**config.mk**
```make
export PLATFORM = asap7
export DESIGN_NAME = serializador_piso
export DESIGN_NICKNAME = d
export VERILOG_FILES = /design/src/rtl/serializador_piso.sv
export SDC_FILE = /design/constraint.sdc
export NUM_CORES = 1
export LEC_CHECK = 0
export BUFFER_PORTS_ARGS = -buffer_cell BUFx4_ASAP7_75t_R
export CORE_MARGIN = 2
export CORE_UTILIZATION = 45
export CORNER = BC
export DETAILED_ROUTE_END_ITERATION = 16
export PLACE_DENSITY = 0.69
export SYNTH_ARGS = -nofsm -noshare
export SYNTH_HDL_FRONTEND = slang
export SYNTH_SLANG_ARGS = --single-unit
```
**constraint.sdc**
```tcl
# times in ps, capacitances in fF
create_clock -name clock -period 240 [get_ports clock]
set_input_delay 12 -clock clock [delete_from_list [all_inputs] [get_ports clock]]
set_output_delay 12 -clock clock [all_outputs]
set_load 3 [all_outputs]
```
**src/rtl/serializador_piso.sv**
```systemverilog
// =============================================================================
// Module   : serializador_piso
// Purpose  : Parallel-in, serial-out shift register feeding a 1-bit link.
// Revision : 1.0 - initial release
// =============================================================================
`default_nettype none

module serializador_piso #(
    parameter int   LARGURA      = 8,
    parameter logic MSB_PRIMEIRO = 1'b1,
    parameter logic NIVEL_OCIOSO = 1'b0
) (
    input  logic                       clock,
    input  logic                       reset,
    input  logic                       carregar,
    input  logic [LARGURA-1:0]         dado,
    input  logic                       habilitar,
    output logic                       bitSaida,
    output logic                       ocupado,
    output logic                       concluido,
    output logic [$clog2(LARGURA)-1:0] contagem
);

    localparam int                c_cw     = $clog2(LARGURA);
    localparam logic [c_cw-1:0]   c_ultimo = c_cw'(LARGURA - 1);

    localparam logic [0:0] c_ocioso       = 1'b0;
    localparam logic [0:0] c_transmitindo = 1'b1;

    logic [0:0]         r_estado;
    logic [LARGURA-1:0] r_registro;

    logic               w_primeiro_bit;
    logic               w_proximo_bit;
    logic [LARGURA-1:0] w_deslocado;

    // The register always shifts toward the output end, so the next bit to
    // present sits right behind the current one.
    generate
        if (MSB_PRIMEIRO) begin : g_msb_primeiro
            assign w_primeiro_bit = dado[LARGURA-1];
            assign w_proximo_bit  = r_registro[LARGURA-2];
            assign w_deslocado    = {r_registro[LARGURA-2:0], 1'b0};
        end else begin : g_lsb_primeiro
            assign w_primeiro_bit = dado[0];
            assign w_proximo_bit  = r_registro[1];
            assign w_deslocado    = {1'b0, r_registro[LARGURA-1:1]};
        end
    endgenerate

    always_ff @(posedge clock or posedge reset) begin
        if (reset) begin
            r_estado   <= c_ocioso;
            r_registro <= '0;
            bitSaida   <= NIVEL_OCIOSO;
            ocupado    <= 1'b0;
            concluido  <= 1'b0;
            contagem   <= '0;
        end else begin
            concluido <= 1'b0;
            case (r_estado)
                c_ocioso: begin
                    bitSaida <= NIVEL_OCIOSO;
                    if (carregar) begin
                        r_estado   <= c_transmitindo;
                        r_registro <= dado;
                        bitSaida   <= w_primeiro_bit;
                        ocupado    <= 1'b1;
                        contagem   <= '0;
                    end
                end
                c_transmitindo: begin
                    if (habilitar) begin
                        if (contagem == c_ultimo) begin
                            concluido <= 1'b1;
                            contagem  <= '0;
                            // A load on the final edge chains the next word
                            // without an idle gap.
                            if (carregar) begin
                                r_registro <= dado;
                                bitSaida   <= w_primeiro_bit;
                            end else begin
                                r_estado   <= c_ocioso;
                                r_registro <= '0;
                                bitSaida   <= NIVEL_OCIOSO;
                                ocupado    <= 1'b0;
                            end
                        end else begin
                            r_registro <= w_deslocado;
                            bitSaida   <= w_proximo_bit;
                            contagem   <= contagem + 1'b1;
                        end
                    end
                end
                default: begin
                    r_estado <= c_ocioso;
                end
            endcase
        end
    end

endmodule

`default_nettype wire

```
# Word level (Yosys, flattened, before mapping)
# Cells that the tools add are included.
classes:
  bitwise: 1
  n_addsub: 1
  mux: 25
  reduce_logical: 2
  n_eq_ne: 5
ops:
  columns: ["cell", "n"]
  rows:
  - ["7-bit 2-to-1 mux", 4]
  - ["7-bit case mux with 2 select lines", 1]
  - ["1-bit 2-to-1 mux", 13]
  - ["3-bit 2-to-1 mux", 3]
  - ["2-bit inequality test (second input constant)", 3]
  - ["1-bit case mux with 2 select lines", 3]
  - ["3-bit case mux with 2 select lines", 1]
  - ["4-bit AND reduction", 1]
  - ["3-bit by 1-bit adder with 3-bit output (second input constant)", 1]
  - ["3-bit equality test (second input constant)", 1]
  - ["2-bit by 1-bit inequality test with 1-bit output (second input constant)", 1]
  - ["2-bit AND reduction", 1]
  - ["1-bit NOT", 1]
word_totals:
  out_inout_bits: 6
  register_bits: 14

# Longest topological paths before layout
# Gate-level depths: netlist of run 1.
logic_depth:
  depth_word: 4
  depth_mapped: 5
  mapped_depth_nobuf: 4

# Worst setup path before layout of run 1
# Ideal clock, no wire load.
synth_path:
  kind: "register -> register"
  startpoint: "register contagem[0]"
  endpoint: "register bitSaida"
  setup_time_ps: 14.9
  stages_incl_launch_ff: 5
  setup_slack_ps: 88.0
  synth_period_minus_slack_ps: 152.0
  required_time_ps: 225.1
  n_path_buf: 0
  arrival_time_ps: 137.1
  cell_sequence: "DFFASRHQNx1 OR3x2 NAND2x2 AND4x1 AO221x1"
synth_between:
  elab_chain_len: 4
synth_rtl:
  columns: ["item", "line", "rtl"]
  rows:
  - ["from (decl)", "21", "output logic [$clog2(LARGURA)-1:0] contagem"]
  - ["from (signal assigned)", "91", "contagem <= contagem + 1'b1;"]
  - ["3-bit equality test", "74", "if (contagem == c_ultimo) begin"]
  - ["1-bit 2-to-1 mux", "74", null]
  - ["1-bit 2-to-1 mux", "73", "if (habilitar) begin"]
  - ["1-bit case mux with 2 select lines", "61", "case (r_estado)"]
  - ["to (signal assigned)", "67", "bitSaida <= w_primeiro_bit;"]
  - ["to (signal assigned)", "81", "bitSaida <= w_primeiro_bit;"]
  - ["to (signal assigned)", "90", "bitSaida <= w_proximo_bit;"]
  - ["to (decl)", "18", "output logic bitSaida,"]
# No other way between the ends. The select of a mux whose other input is x is not followed.
# A chain may end at the register's enable or synchronous reset.

# Worst setup path after layout of run 1
layout_path:
  startpoint: "register r_estado"
  endpoint: "register r_registro[3]"
layout_between:
  elab_chain_len: 3
  elab_cells_between_ends: 5
layout_rtl:
  columns: ["item", "line", "rtl"]
  rows:
  - ["from (decl)", "30", "logic [0:0] r_estado;"]
  - ["from (signal assigned)", "53", "r_estado <= c_ocioso;"]
  - ["from (signal assigned)", "65", "r_estado <= c_transmitindo;"]
  - ["from (signal assigned)", "83", "r_estado <= c_ocioso;"]
  - ["1-bit NOT", null, null]
  - ["2-bit inequality test (no source line)", null, null]
  - ["2-bit AND reduction (no source line)", null, null]
  - ["to (signal assigned)", "66", "r_registro <= dado;"]
  - ["to (signal assigned)", "80", "r_registro <= dado;"]
  - ["to (signal assigned)", "89", "r_registro <= w_deslocado;"]
  - ["to (decl)", "31", "logic [LARGURA-1:0] r_registro;"]
# Parallel ways exist; a longest one is shown, timed or not.

==> results of run 1 <==
where the power goes:
group          total [mW]  internal (mW)  leakage [nW]  switching (mW)
Clock              0.0439         0.0170         0.130          0.0270
Sequential          0.154          0.127          1.55          0.0271
Combinational       0.173         0.0899          4.63          0.0826
area by class of cell:
cell class,instances,area [sq um],area share
repair buffers,18,1.823,0.1270
inverters,17,0.7436,0.05183
clock buffers,3,0.2187,0.01524
tie cells,14,0.6124,0.04268
well taps,34,0.9914,0.06911
multi-input cells,43,4.651,0.3242
flip-flops and latches,14,5.307,0.3699
final timing paths:
| check | startpoint | to | cells past startpoint |
|---|---|---|---|
| setup reg to reg | r_estado | r_registro[3] | 4 |
| hold / removal | reset | r_registro[4] | 2 |
| setup / recovery | r_estado | r_registro[3] | 4 |
| max in group asynchronous | reset | contagem[1] | 2 |
| hold reg to reg | ocupado | ocupado | 1 |
| min in group clock | carregar | ocupado | 3 |
kinds of logic (layout without fill, tap and decap cells):
group	count (synthesis)	after routing	synth area share
buffers and inverters	19	38	0.08166
flip-flops	14	14	0.4873
other	1	14	0.004016
AND/OR/NAND/NOR	20	20	0.1754
AO/OA/AOI/OAI	23	23	0.2517
Yosys cell counts:
cell / n
AND2x2: 1
AND2x4: 1
AND3x1: 1
AND4x1: 2
AO21x1: 3
AO221x1: 1
AO22x1: 6
AO32x1: 7
AOI21x1: 1
AOI22x1: 2
BUFx2: 2
DFFASRHQNx1: 14
INVx1: 17
NAND2x1: 2
NAND2x2: 1
NOR2x1: 8
OA211x2: 1
OA21x2: 2
OR2x2: 1
OR3x1: 2
OR3x2: 1
TIEHIx1: 1
worst max-delay path: cells and delay by family, from the launching register on:
kind / cells / cell delay (ps)
AOI/OAI and AO/OA: 2 / 40
and+or+nand+nor: 1 / 26
buffers and inverters: 1 / 30
DFF: 1 / 65
registers in the layout, summed over array words and instances, names as in the netlist:
name	cells
contagem	3
concluido	1
bitSaida	1
r_registro	7
ocupado	1
r_estado	1
routing by layer:
metal | vias up | global-route usage | wire (um)
M4 | 12 | 0.01757 | 27
M3 | 72 | 0.06612 | 103
M6 | 0 | 0 | 0
M7 | - | 0 | 0
M1 | 317 | - | -
M2 | 449 | 0.07832 | 80
M5 | 0 | 0.01727 | 11
metrics by stage:
stage               power, mW  instances  hold slack, ps
floorplan              0.2795         90           15.47
global placement       0.3270        140           37.86
detailed placement     0.3288        140           38.25
CTS                    0.3722        143           3.266
global route           0.3840        143           2.985
finish                 0.3702        143           1.789
cell usage in the layout (no fill, tap or decap):
| master | count |
|---|---|
| AOI21x1 | 1 |
| OR2x2 | 1 |
| AO32x1 | 7 |
| BUFx4 | 17 |
| AOI22x1 | 2 |
| DFFASRHQNx1 | 14 |
| OA211x2 | 1 |
| AND2x4 | 1 |
| OA21x2 | 2 |
| NOR2x1 | 8 |
| AND2x2 | 1 |
| AND3x1 | 1 |
| TIEHIx1 | 14 |
| NAND2x2 | 1 |
| NAND2x1 | 2 |
| BUFx3 | 1 |
| OR3x2 | 1 |
| INVx1 | 17 |
| BUFx2 | 3 |
| AND4x1 | 2 |
| AO221x1 | 1 |
| AO21x1 | 3 |
| OR3x1 | 2 |
| AO22x1 | 6 |
==> impl_metrics.csv, run 1 <==
group,metric,value,unit
yosys,synth_seq_cells,14,
setup_path,slowest_delay,65,ps
layout,syn_to_final_growth,31.73,%
setup_path,setup.worst_path.class,"reg -> reg",
clock_tree,clock-root-buffer,"BUFx2",
setup_path,worstPathCellList,"INVx1 -> NAND2x2 -> AO22x1 -> AO32x1",
pwr,total_leakage_power,6.315,nW
clock_tree,maximum_clock_path_buffer_count,2,
setup_path,worst-r2r-setup-slack,65,ps
layout,post-route-cell-area,14.35,sq um
clock_tree,numCtsBuffers,3,
yosys,synth_area_per_cell,0.1414,sq um
floorplanning,overall_die_width,8.919,um
route,detailedRoute.firstIterationViolations,17,
layout,finish.utilization,0.6431,
route,postRouteAntennaNets,0,
global_routing,first_pass_grt_wire_length,373,um
yosys,synthesis.area,10.89,sq um
flow_run,timing.max_cap.violations,0,
setup_path,timing.critical_path.arrival,194,ps
global_routing,via_count_of_the_first_global_routing_pass,800,
timing,fin_crit,175.3,ps
timing,least_setup_slack_across_all_paths_after_layout,64.73,ps
placed_design,portBuffers,17,
route,post-route-drc-count,0,
yosys,share_of_the_synthesized_area_in_the_top_cell_type,0.4873,
yosys,synthesis_warnings,1,
route,via_per_inst,5.944,
setup_path,critPathSlowestCell,"DFFASRHQNx1",
timing,finalSetupViolCount,0,
floorplanning,design.die.area,79.55,sq um
clock_tree,cts.repair.resized,0,
timing,max_slew_margin,0.7387,
floorplanning,floorplan.core_area,22.31,sq um
route,first_pass_iters,4,
setup_path,element_type_at_the_critical_path_end,"register",
yosys,post-synth-top-area-cell,"DFFASRHQNx1",
floorplanning,start_util,0.4882,
yosys,seq_area_frac_synth,0.4873,
clock_tree,cts_hold_buffers,0,
global_routing,grt_max_degree,15,
pwr,power_density,25810,nW/um^2
clock_tree,clkSinkCount,14,
layout,post_route_cells_drive_above_1_share,0.2661,
timing,finClkSkew,2.076,ps
timing,unrepaired_setup_endpoints_after_global_routing,"no",
route,routed_wl,223,um
global_routing,grtUsageTotal,0.03651,
floorplanning,io-pin-count,18,
yosys,synth_cell_types,22,
clock_tree,clk-insertion-delay-late,31,ps
layout,num_antenna_cells,0,
run_status,status,"complete, no violations",
clock_tree,clk_pin_slew_worst_paths,18,ps
global_routing,globalRouteOverflowTotal,0,
clock_tree,cts.htree.levels,1,
placed_design,dpl-instance-area,14.13,sq um
layout,fillers,117,
placed_design,dpl_worst_slack,68.01,ps
route,avgRoutedWirePerCell,1.559,um
layout,final_net_count,123,
timing,actual_transition_at_the_worst_max_transition_pin,83.62,ps
placed_design,hpwl_detailed,173.6,um
setup_path,crit_path_start_kind,"register",
clock_tree,post_cts.repair.setup_buffers,0,
pwr,max_ir_drop_vdd,6635,uV
setup_path,req_time_crit_path,258,ps
route,vias,850,
min_path,timing.hold.worst.class,"in -> async",
yosys,syn_inst_count,77,
timing,finalHoldViolations,0,
timing,setup_total_negative_slack,0,ps
floorplanning,row_count,17,
timing,fmaxAchievable,5705,MHz
timing,min_period_over_period,0.7303,
placed_design,routabilityCongestion,0.4813,
yosys,synth_area_leaders,"DFFASRHQNx1, AO32x1, AO22x1",
setup_path,worst-path-max-fanout,9,
clock_tree,cts_tree,"done",
floorplanning,die_h,8.919,um
timing,final_count_of_pins_violating_max_slew,0,
(Power assumes the default switching activity.)
==> run 2: changes to the inputs <==
- ABC_AREA: unset -> 1
- PLACE_DENSITY: 0.69 -> 0.68
- clock period: 240 -> 162 ps (I/O delays scaled with it)
==> impl_metrics.csv, run 2 <==
group,metric,value,unit
layout,flip_flop_count_of_the_largest_register_all_copies_and_words_added,7,
yosys,synth_adder_area_share,0,
layout,fillers,167,
placed_design,portBuffers,17,
layout,post-route-cell-area,17.85,sq um
timing,least_setup_slack_across_all_paths_after_layout,3.960,ps
timing,unrepaired_setup_endpoints_after_global_routing,"no",
yosys,synth-xor-area-share,0.01213,
min_path,hold_path_startpoint,"habilitar",
floorplanning,overall_die_width,9.420,um
layout,final_cell_count_no_fill,182,
placed_design,routabilityCongestion,0.4763,
route,postRouteAntennaNets,0,
route,avgRoutedWirePerCell,1.275,um
setup_path,critPathSlowestCell,"DFFASRHQNx1",
placed_design,dpl_worst_slack,-4.196,ps
setup_path,timing.critical_path.arrival,177,ps
yosys,synth_area_leaders,"DFFASRHQNx1, OAI21x1, NAND2x1",
timing,actual_transition_at_the_worst_max_transition_pin,85.95,ps
yosys,synth_area_per_cell,0.1349,sq um
placed_design,post-place-cells,170,
setup_path,setup.worst_path.class,"reg -> reg",
pwr,max_ir_drop_vdd,16780,uV
setup_path,req_time_crit_path,181,ps
yosys,post-synth-top-area-cell,"DFFASRHQNx1",
layout,final_cell_mix,"INVx1, OAI21x1, BUFx4",
yosys,yosysMostFrequentCell,"INVx1",
run_status,status,"complete, no violations",
pwr,power_density,37200,nW/um^2
setup_path,rr_worst_depth,5,
clock_tree,numCtsBuffers,3,
min_path,min_delay_path_depth,4,
placed_design,hpwl_detailed,190.1,um
layout,final_net_count,157,
min_path,timing.hold.worst.class,"in -> reg",
layout,reg_top3,"r_registro (7), contagem (3)",
setup_path,worst-path-max-fanout,5,
clock_tree,cts.htree.levels,1,
layout,multi_input_area,6.415,sq um
timing,finClkSkew,1.928,ps
route,via_per_inst,4.956,
layout,post_route_cells_drive_above_1_share,0.3194,
floorplanning,io-pin-count,18,
layout,ff_latch_area,5.307,sq um
timing,max_slew_margin,0.7314,
timing,final_count_of_pins_violating_max_slew,0,
yosys,syn_inst_count,98,
yosys,synth_cell_types,21,
floorplanning,start_util,0.4822,
floorplanning,die_h,9.420,um
setup_path,slowest_delay,45,ps
setup_path,element_type_at_the_critical_path_end,"register",
route,vias,902,
setup_path,crit_path_start_kind,"register",
global_routing,first_pass_grt_wire_length,377,um
yosys,share_of_the_synthesized_area_in_the_top_cell_type,0.4013,
setup_path,worst_setup_path_startpoint,"r_estado",
timing,fmaxAchievable,6328,MHz
yosys,synth_commonest_cells,"INVx1, OAI21x1, NAND2x1",
setup_path,instance_count_on_the_critical_path,5,
placed_design,dpl-instance-area,16.81,sq um
floorplanning,floorplan.core_area,27.43,sq um
clock_tree,clkSinkCount,14,
global_routing,globalRouteOverflowTotal,0,
yosys,synthesis.area,13.22,sq um
route,wirelength_m2,86,um
yosys,dominant_combinational_cell_family_by_area_after_synthesis,"simple AND/OR/NAND/NOR gates",
route,wl_m3,114,um
layout,num_antenna_cells,0,
timing,min_period_over_period,0.9756,
yosys,seq_area_frac_synth,0.4013,
route,post-route-drc-count,0,
clock_tree,cts_tree,"done",
layout,final_common_cell,"INVx1",
clock_tree,maximum_clock_path_buffer_count,2,
setup_path,cp_common_cell,"NAND2x1",
flow_run,timing.max_cap.violations,0,
yosys,synth_seq_cells,14,
yosys,synthesis_warnings,1,
timing,finalSetupViolCount,0,
route,first_pass_iters,2,
route,detailedRoute.firstIterationViolations,6,
setup_path,worst_path_dominant_cell_family,"simple AND/OR/NAND/NOR gates",
layout,syn_to_final_growth,34.95,%
global_routing,grt_max_degree,15,
global_routing,grtUsageTotal,0.03387,
route,routed_wl,232,um
clock_tree,clk_pin_slew_worst_paths,19,ps
timing,finalHoldViolations,0,
setup_path,cp_num_buf_inv,1,
setup_path,r2r_start,"r_estado",
global_routing,via_count_of_the_first_global_routing_pass,808,
yosys,synth-simple-area-share,0.2370,
yosys,postSynth.asyncResetShare,1.000,
layout,max_flop_register,"r_registro",
floorplanning,row_count,19,
setup_path,worstPathCellList,"BUFx3 -> NAND2x1 -> NAND2x1 -> NAND2x2 -> AND2x2",
clock_tree,clk-insertion-delay-late,31,ps
floorplanning,design.die.area,88.74,sq um
pwr,total_leakage_power,9.238,nW
route,route.m4.wl,20,um
yosys,dominantRegCellSynth,"DFFASRHQNx1",
timing,fin_crit,158.0,ps
clock_tree,clock-root-buffer,"BUFx2",
yosys,synth-compound-area-share,0.2293,
[run 2: changes by cell type in the layout (fill, tap and decap cells not counted), sizes merged, moves of 2 or more]
cell | before | now
AND4 | 2 | 0
AO22 | 6 | 1
AO32 | 7 | 0
AOI22 | 2 | 0
BUF | 21 | 33
INV | 17 | 25
NAND2 | 3 | 20
NOR2 | 8 | 4
OA21 | 2 | 0
OAI21 | 0 | 20
OR3 | 3 | 1
[run 2: kinds of logic after synthesis]
family          after synthesis
buf+inv                      26
flops                        14
compound gates               26
other cells                   1
simple gates                 30
xor+xnor                      1
[run 2: path summary, 6_finish.rpt]
check                           endpoint  slack (ps)
setup / recovery             contagem[2]           4
hold / removal                  bitSaida           4
setup reg to reg             contagem[2]           4
hold reg to reg                  ocupado          40
max in group asynchronous  r_registro[3]         136
min in group asynchronous       bitSaida          10
[run 2: metal layers]
layer,vias to the layer above,share of wire,GRT usage
M1,376,-,-
M2,465,0.37,0.06873
M3,46,0.49,0.06651
M4,15,0.086,0.01653
M5,0,0.043,0.01302
M6,0,0,0
M7,-,0,0
[run 2: area by class of cell]
cell class              instances  area share
multi-input cells              58      0.3595
flip-flops and latches         14      0.2974
repair buffers                 29      0.1528
inverters                      25     0.07190
well taps                      38     0.06209
tie cells                      14     0.03431
clock buffers                   4     0.02206
[run 2: where the power goes]
part | internal (mW) | switching [mW]
logic | 0.160 | 0.202
registers | 0.181 | 0.0235
clock network | 0.0526 | 0.0435
[run 2: worst min-delay path, delay by kind of cell]
family | cells | cell delay [ps]
buffers and inverters | 1 | 16
AND/OR/NAND/NOR | 1 | 10
AO/OA/AOI/OAI | 2 | 15
[run 2: timing repair]
| item | CTS | global route |
|---|---|---|
| gates cloned | 0 | 1 |
| pin swaps | 0 | 1 |
| setup buffers | 2 | 1 |
| endpoints found under the hold margin | 12 | 1 |
| setup endpoints to repair | 9 | 8 |
| resized for setup | 0 | 0 |
| hold buffers | 3 | 1 |
[run 2: metrics by stage]
| step | hold WS, ps | TNS, ps | util | total power, mW |
|---|---|---|---|---|
| after floorplan | 6.427 | 0 | - | 0.4745 |
| after global placement | 25.99 | -2.517 | 0.6130 | 0.5658 |
| after detailed placement | 26.22 | -18.84 | 0.6130 | 0.5677 |
| after CTS | 0.8142 | 0 | 0.6417 | 0.6664 |
| after global routing | 3.504 | 0 | 0.6507 | 0.6894 |
| final | 4.153 | 0 | 0.6507 | 0.6640 |
